[config.mk]
export PLATFORM = ihp-sg13g2
export DESIGN_NAME = result_streamer_flat
export DESIGN_NICKNAME = d
export VERILOG_FILES = /design/src/rtl/result_streamer_if.sv /design/src/rtl/result_streamer.sv /design/src/flat_wrapper.sv
export SDC_FILE = /design/constraint.sdc
export NUM_CORES = 1
export LEC_CHECK = 0
export BUFFER_PORTS_ARGS = -buffer_cell sg13g2_buf_2
export CORE_ASPECT_RATIO = 1.4
export CORE_MARGIN = 20
export CORE_UTILIZATION = 48
export DETAILED_ROUTE_END_ITERATION = 16
export PLACE_DENSITY = 0.73
export SLEW_MARGIN = 40
export SYNTH_ARGS = -nofsm -noshare
export SYNTH_HDL_FRONTEND = slang
export SYNTH_SLANG_ARGS = --single-unit
[constraint.sdc]
create_clock -name clk -period 1 [get_ports clk]
set_input_delay 0.15 -clock clk [delete_from_list [all_inputs] [get_ports clk]]
set_output_delay 0.15 -clock clk [all_outputs]
set_load 0.01 [all_outputs]
[src/rtl/result_streamer_if.sv]
// Valid/ready stream carrying result words plus an end-of-frame flag.
interface result_streamer_if #(
    parameter int unsigned DataWidth = 18
) ();
    logic                 valid;
    logic                 ready;
    logic [DataWidth-1:0] data;
    logic                 last;

    modport master (output valid, output data, output last, input ready);
    modport slave  (input valid, input data, input last, output ready);
endinterface

[src/rtl/result_streamer.sv]
// Drains NUM_RESULTS words from the output memory into a valid/ready stream.
// Optional per-frame checksum is built only when RESULT_CHECKSUM_EN is defined.
module result_streamer #(
    parameter int unsigned RESULT_WIDTH    = 18,
    parameter int unsigned MEM3_ADDR_WIDTH = 4,
    parameter int unsigned NUM_RESULTS     = 16
) (
    input  logic                                    clk,
    input  logic                                    rst_n,
    input  logic                                    writer_done_i,
    output logic                                    read_en_o,
    output logic [MEM3_ADDR_WIDTH-1:0]              read_addr_o,
    input  logic [RESULT_WIDTH-1:0]                 result_out_i,
    result_streamer_if.master                       m_if,
    output logic                                    busy_o,
    output logic                                    stream_done_o,
    output logic [RESULT_WIDTH+MEM3_ADDR_WIDTH-1:0] checksum_o
);
    localparam int unsigned     CntW    = $clog2(NUM_RESULTS + 1);
    localparam int unsigned     EntW    = RESULT_WIDTH + 1;
    localparam int unsigned     SumW    = RESULT_WIDTH + MEM3_ADDR_WIDTH;
    localparam logic [CntW-1:0] NumRes  = CntW'(NUM_RESULTS);
    localparam logic [CntW-1:0] LastIdx = CntW'(NUM_RESULTS - 1);

    typedef enum logic [1:0] {StIdle, StStream, StDrain} state_e;

    state_e          state_q, state_d;
    logic            wd_q;
    logic [CntW-1:0] issued_q, issued_d;
    logic            inflight_q, inflight_last_q;
    logic [EntW-1:0] buf_q [2];
    logic            head_q;
    logic [1:0]      count_q, count_d;
    logic            stream_done_q;

    logic            start, pop, push, bypass, head_last;
    logic [2:0]      credit;
    logic [EntW-1:0] head_ent;

    assign start = writer_done_i & ~wd_q & (state_q == StIdle);

    // A word arriving from memory into an empty buffer is presented directly,
    // so the in-flight read counts as the head entry.
    assign bypass    = (count_q == 2'd0) & inflight_q;
    assign head_ent  = bypass ? {inflight_last_q, result_out_i} : buf_q[head_q];
    assign head_last = head_ent[RESULT_WIDTH];

    assign m_if.valid = (count_q != 2'd0) | inflight_q;
    assign m_if.data  = head_ent[RESULT_WIDTH-1:0];
    assign m_if.last  = head_last;

    assign pop    = m_if.valid & m_if.ready;
    assign push   = inflight_q & ~(bypass & pop);
    assign credit = {1'b0, count_q} + {2'b0, inflight_q} - {2'b0, pop};

    assign read_en_o     = (state_q == StStream) & (issued_q < NumRes) & (credit < 3'd2);
    assign read_addr_o   = MEM3_ADDR_WIDTH'(issued_q);
    assign busy_o        = (state_q != StIdle);
    assign stream_done_o = stream_done_q;

    always_comb begin
        state_d  = state_q;
        issued_d = issued_q;
        count_d  = count_q + {1'b0, push} - {1'b0, pop & ~bypass};
        if (start) begin
            issued_d = '0;
        end else if (read_en_o) begin
            issued_d = issued_q + CntW'(1);
        end
        unique case (state_q)
            StIdle:   if (start) state_d = StStream;
            StStream: if (read_en_o && issued_q == LastIdx) state_d = StDrain;
            StDrain:  if (pop && head_last) state_d = StIdle;
            default:  state_d = StIdle;
        endcase
    end

    always_ff @(posedge clk or negedge rst_n) begin
        if (!rst_n) begin
            state_q         <= StIdle;
            wd_q            <= 1'b1;  // a level already high out of reset is not an edge
            issued_q        <= '0;
            inflight_q      <= 1'b0;
            inflight_last_q <= 1'b0;
            head_q          <= 1'b0;
            count_q         <= 2'd0;
            stream_done_q   <= 1'b0;
            buf_q[0]        <= '0;
            buf_q[1]        <= '0;
        end else begin
            state_q         <= state_d;
            wd_q            <= writer_done_i;
            issued_q        <= issued_d;
            inflight_q      <= read_en_o;
            inflight_last_q <= read_en_o & (issued_q == LastIdx);
            head_q          <= head_q ^ (pop & ~bypass);
            count_q         <= count_d;
            stream_done_q   <= pop & head_last;
            if (push) begin
                buf_q[head_q ^ count_q[0]] <= {inflight_last_q, result_out_i};
            end
        end
    end

`ifdef RESULT_CHECKSUM_EN
    logic [SumW-1:0] sum_q;

    always_ff @(posedge clk or negedge rst_n) begin
        if (!rst_n) begin
            sum_q <= '0;
        end else if (start) begin
            sum_q <= '0;
        end else if (pop) begin
            sum_q <= sum_q + SumW'(head_ent[RESULT_WIDTH-1:0]);
        end
    end

    assign checksum_o = sum_q;
`else
    assign checksum_o = '0;
`endif
endmodule

[src/flat_wrapper.sv]
// flat-port wrapper written by rule: the top's interface ports become plain ports
module result_streamer_flat 
#(
    parameter int unsigned RESULT_WIDTH    = 18,
    parameter int unsigned MEM3_ADDR_WIDTH = 4,
    parameter int unsigned NUM_RESULTS     = 16
)
  (clk, rst_n, writer_done_i, read_en_o, read_addr_o, result_out_i, busy_o, stream_done_o, checksum_o, m_if_valid, m_if_data, m_if_last, m_if_ready);
  result_streamer_if #(.DataWidth((18))) m_if_i ();
  input  logic clk;
  input  logic rst_n;
  input  logic writer_done_i;
  output logic read_en_o;
  output logic [MEM3_ADDR_WIDTH-1:0] read_addr_o;
  input  logic [RESULT_WIDTH-1:0] result_out_i;
  output logic busy_o;
  output logic stream_done_o;
  output logic [RESULT_WIDTH+MEM3_ADDR_WIDTH-1:0] checksum_o;
  output wire logic [$bits(m_if_i.valid)-1:0] m_if_valid;
  output wire logic [$bits(m_if_i.data)-1:0] m_if_data;
  output wire logic [$bits(m_if_i.last)-1:0] m_if_last;
  input wire logic [$bits(m_if_i.ready)-1:0] m_if_ready;
  assign m_if_valid = m_if_i.valid;
  assign m_if_data = m_if_i.data;
  assign m_if_last = m_if_i.last;
  assign m_if_i.ready = m_if_ready;
  result_streamer #(.RESULT_WIDTH(RESULT_WIDTH), .MEM3_ADDR_WIDTH(MEM3_ADDR_WIDTH), .NUM_RESULTS(NUM_RESULTS)) u_core (.clk(clk), .rst_n(rst_n), .writer_done_i(writer_done_i), .read_en_o(read_en_o), .read_addr_o(read_addr_o), .result_out_i(result_out_i), .m_if(m_if_i), .busy_o(busy_o), .stream_done_o(stream_done_o), .checksum_o(checksum_o));
endmodule
==> impl_metrics.ini, run 1 <==
[run_status]
status = finished, violations left
violations = negative setup slack

[power]
p_leak_nw = 251
p_sw_share_pct = 27.6
p_int_mw = 7.52
p_comb_share_pct = 48.7
pwr-share-seq_pct = 43.3
clkPwrFrac_pct = 8.0
ir_drop_mv = 11.1
netSwitchingPower_mw = 2.86
power-per-cell-area_nw_per_um2 = 1690

[critical_path]
end_kind = output port
reg2reg_slack_ns = -0.14
r2r-start = u_core.count_q[1]$_DFF_PN0_
reg2regPathDepth = 8
critical_path_class = flip-flop to output port
cp.arrival_ns = 1.02
slowest_stage = dfrbpq_2
reg2reg_to = u_core.buf_q[0]$_DFFE_PN0P_
cp-start-kind = flip-flop
critical_path.max_fanout = 8
slowest_delay_ns = 0.20
cp_data_required_time_ns = 0.85
path_cells = nor2_2 -> nand2_2 -> buf_8 -> buf_8 -> nor2_2 -> a21oi_1 -> buf_2

[layout]
layout_commonest_cell = buf_2
nets = 386
layout-drive-gt1-share_pct = 36.6
final_cell_mix = buf_2, dfrbpq_1, mux2_1
syn_to_final_growth_pct = 31.2
nFillCells = 462
antenna_cells = 0
fin_util_pct = 65.3
finalNonFillerCells = 369

[clock_network]
clkSinkCount = 52
clockBufferDepth = 2
clk_latency_ns = 0.24
htreeDepth = 3
cts_buffers = 9
cts_tree = built
hold_buffers = 0
clock-root-buffer = buf_4
cts.reportedPaths.clkPinSlew_ns = 0.05

[logic_synthesis]
syn_area_um2 = 4690
ys_types = 25
synth-seq-cells = 52
syn_inst = 255
yosys_most_used_dff = dfrbpq_1
ys_seq_area_share_pct = 54.3
syn_area_per_cell_um2 = 18.4
ys_warn_count = 1

[route]
post-route-drc-count = 0
avgViaCountPerCell = 5.41
wl_per_cell_um = 25.2
routed_wl_um = 9310
dr.pass1.iters = 4
drtIter0Drc = 108
vias = 1998
postRouteAntennaNets = 0

[timing]
clock.fmax_mhz = 855
drv_fanout = 0
finalMaxSlewViolations = 0
tightest_slew_ns = 0.230
rsz0062_at_grt = true
setup_viol = 59
fin_crit_sh_pct = 117
final_hold_viol_count = 0
maxSlewHeadroom_pct = 90.8
period_minus_slack_ns = 1.17
fin_ws_ns = -0.169
clock_skew_ns = 0.00940

[placed_design]
portBuffers = 48
dp_slack_ns = -0.0643
hpwl_um = 6720
place.gp.congestion = 0.533
dp.cells = 335

[global_route]
grt_overflow = 0
first_global_vias = 2142
grt_pass1_wl_um = 14200
grt_max_degree = 9
antenna_found_initial = 0
grt.total_usage_pct = 6.72

[floorplan]
std_cell_rows = 30
dieArea_um2 = 19400
die_x_um = 124
tapCellCount = 0
die_h_um = 157
start_util_pct = 49.8
fp.coreArea_um2 = 9420
top_level_ports = 71

[min_path]
min_to = u_core.wd_q$_DFF_PN1_
hold_path_class = input pin to flip-flop
holdCritStartpoint = writer_done_i
hold_path_depth = 2

[run]
maxCapViolations = 0
## Yosys cell counts (2+ instances only)
library cell | n | area (um^2)
dfrbpq_1 | 52 | 2550
buf_4 | 3 | 43.5
mux2_1 | 40 | 726
xnor2_1 | 2 | 29.0
nand4_1 | 3 | 32.7
nand3b_1 | 3 | 38.1
inv_1 | 6 | 32.7
nor2_1 | 22 | 160
nor2b_1 | 3 | 27.2
buf_2 | 2 | 18.1
and2_1 | 21 | 191
buf_1 | 33 | 240
a21oi_1 | 39 | 354
o21ai_1 | 10 | 90.7
nor3_1 | 3 | 27.2
nand2b_1 | 3 | 27.2
nand3_1 | 2 | 18.1
## sequential cells by signal, indices dropped and copies added, names as in the netlist
name / cells
u_core.buf_q: 38
u_core.count_q: 2
u_core.head_q: 1
u_core.inflight_last_q: 1
u_core.inflight_q: 1
u_core.issued_q: 5
u_core.state_q: 2
u_core.stream_done_o: 1
u_core.wd_q: 1
## per-layer routing
| metal | global-route usage [%] | vias up | wire, um |
|---|---|---|---|
| Metal5 | 0 | - | 0 |
| Metal3 | 8.85 | 43 | 3580 |
| Metal2 | 19.5 | 865 | 5530 |
| Metal4 | 0.125 | 0 | 197 |
| Metal1 | - | 1090 | - |
## final cells by class
cell class | instances | area (um^2) | area share (%)
clock buffer | 12 | 152 | 2.48
clock inverter | 4 | 21.8 | 0.354
inverter | 6 | 36.3 | 0.590
multi-input combinational | 158 | 1930 | 31.4
sequential | 52 | 2560 | 41.6
tie | 22 | 160 | 2.60
timing repair buffer | 115 | 1300 | 21.1
## critical path, delay by kind of cell, from the launching register on
kind	cells	cell delay [ns]
compound gates	1	0.04
buf+inv	3	0.29
flops	1	0.20
simple gates	3	0.25
## kinds of logic (layout without fill, tap and decap cells)
logic type | Yosys count | after routing | share of synthesized area [%]
muxes | 40 | 40 | 15.5
other | 1 | 22 | 0.155
xor gates and xnor gates | 2 | 2 | 0.619
DFF | 52 | 52 | 54.3
buffers and inverters | 44 | 137 | 7.12
AOI/OAI and AO/OA | 50 | 50 | 9.75
and+or+nand+nor | 66 | 66 | 12.6
## power groups by stage
stage	Clock, mW	Combinational [mW]	Sequential (mW)
floorplan	0	2.44	4.42
global placement	0	3.72	4.50
detailed placement	0	3.79	4.53
CTS	0.847	4.69	4.50
global route	0.921	5.47	4.57
finish	0.833	5.05	4.50
## worst max-delay path by stage
| stage | from | endpoint | slack [ns] | depth (start not counted) |
|---|---|---|---|---|
| after floorplan | u_core.inflight_q$_DFF_PN0_ | u_core.state_q[0]$_DFFE_PN0P_ | -0.01 | 5 |
| after global placement | u_core.head_q$_DFF_PN0_ | u_core.buf_q[2]$_DFFE_PN0P_ | -0.03 | 6 |
| after detailed placement | m_if_ready | u_core.buf_q[24]$_DFFE_PN0P_ | -0.06 | 7 |
| after CTS | u_core.count_q[1]$_DFF_PN0_ | m_if_data[14] | -0.14 | 7 |
| final | u_core.count_q[0]$_DFF_PN0_ | m_if_data[13] | -0.17 | 7 |
| after global routing | u_core.count_q[1]$_DFF_PN0_ | m_if_data[13] | -0.23 | 7 |
## through the flow
step	area, um^2	hold WS, ns	setup TNS, ns	power (mW)
finish	6150	0.0273	-7.12	10.4
CTS	6010	0.0157	-3.71	10.0
detailed placement	5430	0.271	-1.64	8.33
global placement	5430	0.272	-0.602	8.22
floorplan	4860	0.210	-0.0110	6.86
global route	6150	0.0135	-10.80	11.0
## repair_timing
action                     4_1_cts  5_1_grt
setup endpoints to repair       52       66
gates cloned                     0        0
setup buffers                   16        8
resized for setup               56       24
pin swaps                        8        7
hold endpoints to repair         0        0
No activity file was read; power rests on OpenSTA's default activity.
==> run 2, diff against run 1 <==
--- a/config.mk
+++ b/config.mk
@@ -10,7 +10,8 @@
 export CORE_MARGIN = 20
 export CORE_UTILIZATION = 48
 export DETAILED_ROUTE_END_ITERATION = 16
-export PLACE_DENSITY = 0.73
+export PLACE_DENSITY = 0.76
+export SKIP_LAST_GASP = 1
 export SLEW_MARGIN = 40
 export SYNTH_ARGS = -nofsm -noshare
 export SYNTH_HDL_FRONTEND = slang
==> impl_metrics.ini, run 2 (same netlist as run 1, synthesis figures left out) <==
[route]
wl_metal4_um = 348
wl_per_cell_um = 25.7
drtIter0Drc = 112
dr.pass1.iters = 4
wl_metal3_um = 3640
avgViaCountPerCell = 5.55
drt-metal2-wl_um = 5340
postRouteAntennaNets = 0
vias = 2014
routed_wl_um = 9340
post-route-drc-count = 0

[critical_path]
cp-start-kind = flip-flop
reg2reg_slack_ns = -0.16
end_kind = output port
reg2regPathDepth = 8
reg2reg_to = u_core.state_q[1]$_DFFE_PN0P_
slowest_delay_ns = 0.21
cp_data_required_time_ns = 0.85
cp.arrival_ns = 1.04
critical_path.max_fanout = 3
slowest_stage = dfrbpq_2
path_cells = buf_1 -> nor2b_2 -> o21ai_1 -> and3_2 -> buf_8 -> buf_8
crit_top_cell = buf_8
critical_path_class = flip-flop to output port
r2r-start = u_core.inflight_q$_DFF_PN0_

[layout]
design_area_um2 = 6160
largestRegisters = u_core.buf_q: 38 flops, u_core.issued_q: 5 flops
fin_util_pct = 65.4
nFillCells = 436
nets = 380
regMostFlops = u_core.buf_q
antenna_cells = 0
syn_to_final_growth_pct = 31.3
layout_commonest_cell = buf_2
largest_reg_flops = 38
final_cell_mix = buf_2, dfrbpq_1, mux2_1
layout-drive-gt1-share_pct = 34.7

[placed_design]
placed_area_um2 = 5470
hpwl_um = 6880
place.gp.congestion = 0.537
portBuffers = 48

[floorplan]
tapCellCount = 0
dieArea_um2 = 19400
fp.coreArea_um2 = 9420
std_cell_rows = 30
top_level_ports = 71
die_x_um = 124
start_util_pct = 49.8
die_h_um = 157

[timing]
rsz0062_at_grt = true
drv_fanout = 0
final_hold_viol_count = 0
setup_viol = 27
tightest_slew_ns = 0.215
holdWs_ns = 0.0328
clock.fmax_mhz = 839
clock_skew_ns = 0.00559
period_minus_slack_ns = 1.19
fin_ws_ns = -0.192
fin_crit_sh_pct = 119
final.setup.tns_ns = -3.39
maxSlewHeadroom_pct = 91.4
finalMaxSlewViolations = 0

[run_status]
violations = negative setup slack
status = finished, violations left

[global_route]
antenna_found_initial = 0
grt_overflow = 0
grt_pass1_wl_um = 14000
first_global_vias = 2097
grt_max_degree = 9
grt.total_usage_pct = 6.66

[power]
ir_drop_mv = 27.4
total_power_mw = 10.4
power-per-cell-area_nw_per_um2 = 1690
p_leak_nw = 257

[clock_network]
cts.reportedPaths.clkPinSlew_ns = 0.05
clock-root-buffer = buf_4
clockBufferDepth = 2
hold_buffers = 0
clkSinkCount = 52
htreeDepth = 3
clk_latency_ns = 0.23
cts_buffers = 9
cts_tree = built

[run]
maxCapViolations = 0

[min_path]
hold_path_class = input pin to flip-flop
hold_path_depth = 2
min_to = u_core.wd_q$_DFF_PN1_
holdCritStartpoint = writer_done_i
run 2: changes by cell type in the layout (fill, tap and decap cells not counted), sizes merged:
cell / delta
buf: -6
run 2: report_power, final:
| group | switching [mW] | total (mW) | internal (mW) |
|---|---|---|---|
| sequential | 0.365 | 4.51 | 4.14 |
| combinational | 2.07 | 5.10 | 3.03 |
| clock | 0.448 | 0.825 | 0.378 |
run 2: area by class of cell:
class / instances / area, um^2 / area share [%]
clock inverters: 4 / 21.8 / 0.354
flip-flops and latches: 52 / 2550 / 41.5
repair buffers: 109 / 1320 / 21.4
inverters: 6 / 39.9 / 0.648
clock buffers: 12 / 152 / 2.48
multi-input cells: 158 / 1910 / 31.0
tie cells: 22 / 160 / 2.59
run 2: worst max-delay path by stage:
stage	slack, ns	from	end	cells past startpoint
6_report	-0.19	u_core.inflight_q$_DFF_PN0_	read_en_o	6
5_1_grt	-0.24	u_core.inflight_q$_DFF_PN0_	read_en_o	6
4_1_cts	-0.17	u_core.inflight_q$_DFF_PN0_	m_if_data[13]	7
3_5_place_dp	-0.06	m_if_ready	u_core.buf_q[17]$_DFFE_PN0P_	6
3_3_place_gp	-0.04	m_if_ready	u_core.buf_q[12]$_DFFE_PN0P_	6
2_1_floorplan	-0.01	u_core.inflight_q$_DFF_PN0_	u_core.state_q[0]$_DFFE_PN0P_	5
run 2: critical path: cells and delay by family (launching register included):
family	cells	cell delay [ns]
simple gates	2	0.27
buf+inv	3	0.22
flops	1	0.21
compound gates	1	0.12
run 2: metal layers:
metal	track usage (%)	vias up	share of wire, %
Metal1	-	1082	-
Metal2	18.5	879	57
Metal3	9.31	51	39
Metal4	0.175	2	3.7
Metal5	0	-	0.15
run 2: what timing repair did:
item,CTS,global route
pin swaps,3,9
endpoints found under the setup margin,22,62
setup buffers,10,7
resized for setup,53,13
run 2: metrics by stage:
stage / instances / setup slack, ns
final: 363 / -0.192
after global routing: 363 / -0.243
after CTS: 357 / -0.166
after detailed placement: 331 / -0.0621
after global placement: 331 / -0.0365
after floorplan: 276 / -0.0110
==> run 3, diff against run 2 <==
--- a/config.mk
+++ b/config.mk
@@ -10,7 +10,7 @@
 export CORE_MARGIN = 20
 export CORE_UTILIZATION = 48
 export DETAILED_ROUTE_END_ITERATION = 16
-export PLACE_DENSITY = 0.76
+export PLACE_DENSITY = 0.82
 export SKIP_LAST_GASP = 1
 export SLEW_MARGIN = 40
 export SYNTH_ARGS = -nofsm -noshare
==> impl_metrics.ini, run 3 (same netlist as run 1, synthesis figures left out) <==
[floorplan]
die_h_um = 157
std_cell_rows = 30
start_util_pct = 49.8
die_x_um = 124
tapCellCount = 0
top_level_ports = 71
dieArea_um2 = 19400
fp.coreArea_um2 = 9420

[placed_design]
portBuffers = 48
dp_slack_ns = -0.134
place.gp.congestion = 0.543
dp.cells = 326
hpwl_um = 6760

[timing]
fin_ws_ns = -0.175
rsz0062_at_grt = true
holdWs_ns = 0.0310
clock.fmax_mhz = 851
setup_viol = 64
maxSlewHeadroom_pct = 92.3
final_hold_viol_count = 0
drv_fanout = 0
tightest_slew_ns = 0.193
fin_crit_sh_pct = 117
clock_skew_ns = 0.00450
finalMaxSlewViolations = 0
period_minus_slack_ns = 1.17

[power]
netSwitchingPower_mw = 2.83
pwr-share-seq_pct = 44.1
power-per-cell-area_nw_per_um2 = 1680
p_leak_nw = 259
ir_drop_mv = 16.0
p_comb_share_pct = 48.1
total_power_mw = 10.2
clkPwrFrac_pct = 7.7
p_sw_share_pct = 27.8
p_int_mw = 7.34

[route]
postRouteAntennaNets = 0
avgViaCountPerCell = 5.59
drtIter0Drc = 82
wl_per_cell_um = 26.1
top_layer = Metal4
post-route-drc-count = 0
routed_wl_um = 9330
vias = 2002
drt-metal2-wl_um = 5590
wl_metal3_um = 3580
dr.pass1.iters = 4
wl_metal4_um = 158

[global_route]
grt_pass1_wl_um = 14200
grt.total_usage_pct = 6.66
antenna_found_initial = 0
grt_max_degree = 9
first_global_vias = 2126
grt_overflow = 0

[layout]
largestRegisters = u_core.buf_q: 38 flops, u_core.issued_q: 5 flops
syn_to_final_growth_pct = 29.1
multi_input_area_um2 = 1910
fin_util_pct = 64.3
layout_commonest_cell = buf_2
finalNonFillerCells = 358
nFillCells = 445
layout-drive-gt1-share_pct = 36.0
antenna_cells = 0
seqCellArea_um2 = 2550
final_cell_mix = buf_2, dfrbpq_1, mux2_1
largest_reg_flops = 38
regMostFlops = u_core.buf_q
nets = 378

[critical_path]
reg2reg_slack_ns = -0.14
cp_top_family = buffers and inverters
cp.arrival_ns = 1.02
critical_path_class = flip-flop to output port
r2r-start = u_core.count_q[1]$_DFF_PN0_
slowest_delay_ns = 0.20
path_buf_inv = 4
slowest_stage = dfrbpq_2
reg2reg_to = u_core.state_q[1]$_DFFE_PN0P_
path_cells = buf_4 -> buf_8 -> o21ai_1 -> and3_2 -> buf_8 -> buf_8
end_kind = output port
reg2regPathDepth = 8
cp-start-kind = flip-flop
critical_path.max_fanout = 5
cp_data_required_time_ns = 0.85
crit_top_cell = buf_8

[clock_network]
cts_buffers = 9
cts_tree = built
clk_latency_ns = 0.23
cts.reportedPaths.clkPinSlew_ns = 0.05
htreeDepth = 3
clock-root-buffer = buf_4
clkSinkCount = 52
hold_buffers = 0
clockBufferDepth = 2

[min_path]
min_to = u_core.wd_q$_DFF_PN1_
hold_path_class = input pin to flip-flop
holdCritStartpoint = writer_done_i
hold_path_depth = 2

[run_status]
violations = negative setup slack
status = finished, violations left

[run]
maxCapViolations = 0
==> run 3: stage by stage <==
| step | instance area [um^2] | setup TNS, ns |
|---|---|---|
| 2_1_floorplan | 4860 | -0.0110 |
| 3_3_place_gp | 5370 | -1.78 |
| 3_5_place_dp | 5370 | -2.53 |
| 4_1_cts | 5930 | -2.82 |
| 5_1_grt | 6050 | -10.16 |
| 6_report | 6050 | -6.15 |
==> run 3: repair_timing <==
action | CTS | global route
setup buffers | 22 | 4
pin swaps | 5 | 10
endpoints found under the setup margin | 39 | 67
resized for setup | 50 | 20
==> run 3: final cells by class <==
cell class	instances	share of cell area [%]
Sequential cell	52	42.2
Multi-Input combinational cell	158	31.6
Timing Repair Buffer	107	20.5
Tie cell	22	2.64
Clock buffer	9	2.16
Inverter	6	0.600
Clock inverter	4	0.360
==> run 3: layer usage <==
metal	vias up	track usage (%)
Metal2	892	19.4
Metal5	-	0
Metal1	1072	-
Metal3	38	8.82
Metal4	0	0
==> run 3: worst max path at each step <==
stage	startpoint	slack, ns	end	depth (start not counted)
finish	u_core.count_q[1]$_DFF_PN0_	-0.17	read_en_o	6
global route	u_core.count_q[1]$_DFF_PN0_	-0.22	read_en_o	6
CTS	u_core.count_q[1]$_DFF_PN0_	-0.13	m_if_data[11]	7
detailed placement	m_if_ready	-0.13	u_core.buf_q[23]$_DFFE_PN0P_	6
global placement	m_if_ready	-0.08	u_core.buf_q[36]$_DFFE_PN0P_	6
floorplan	u_core.inflight_q$_DFF_PN0_	-0.01	u_core.state_q[0]$_DFFE_PN0P_	5
==> run 3: power groups by stage <==
stage                     registers, mW  logic, mW  clock network [mW]
after floorplan                    4.42       2.44                   0
after global placement             4.49       3.63                   0
after detailed placement           4.52       3.71                   0
after CTS                          4.49       4.56               0.798
after global routing               4.55       5.30               0.864
final                              4.49       4.90               0.787
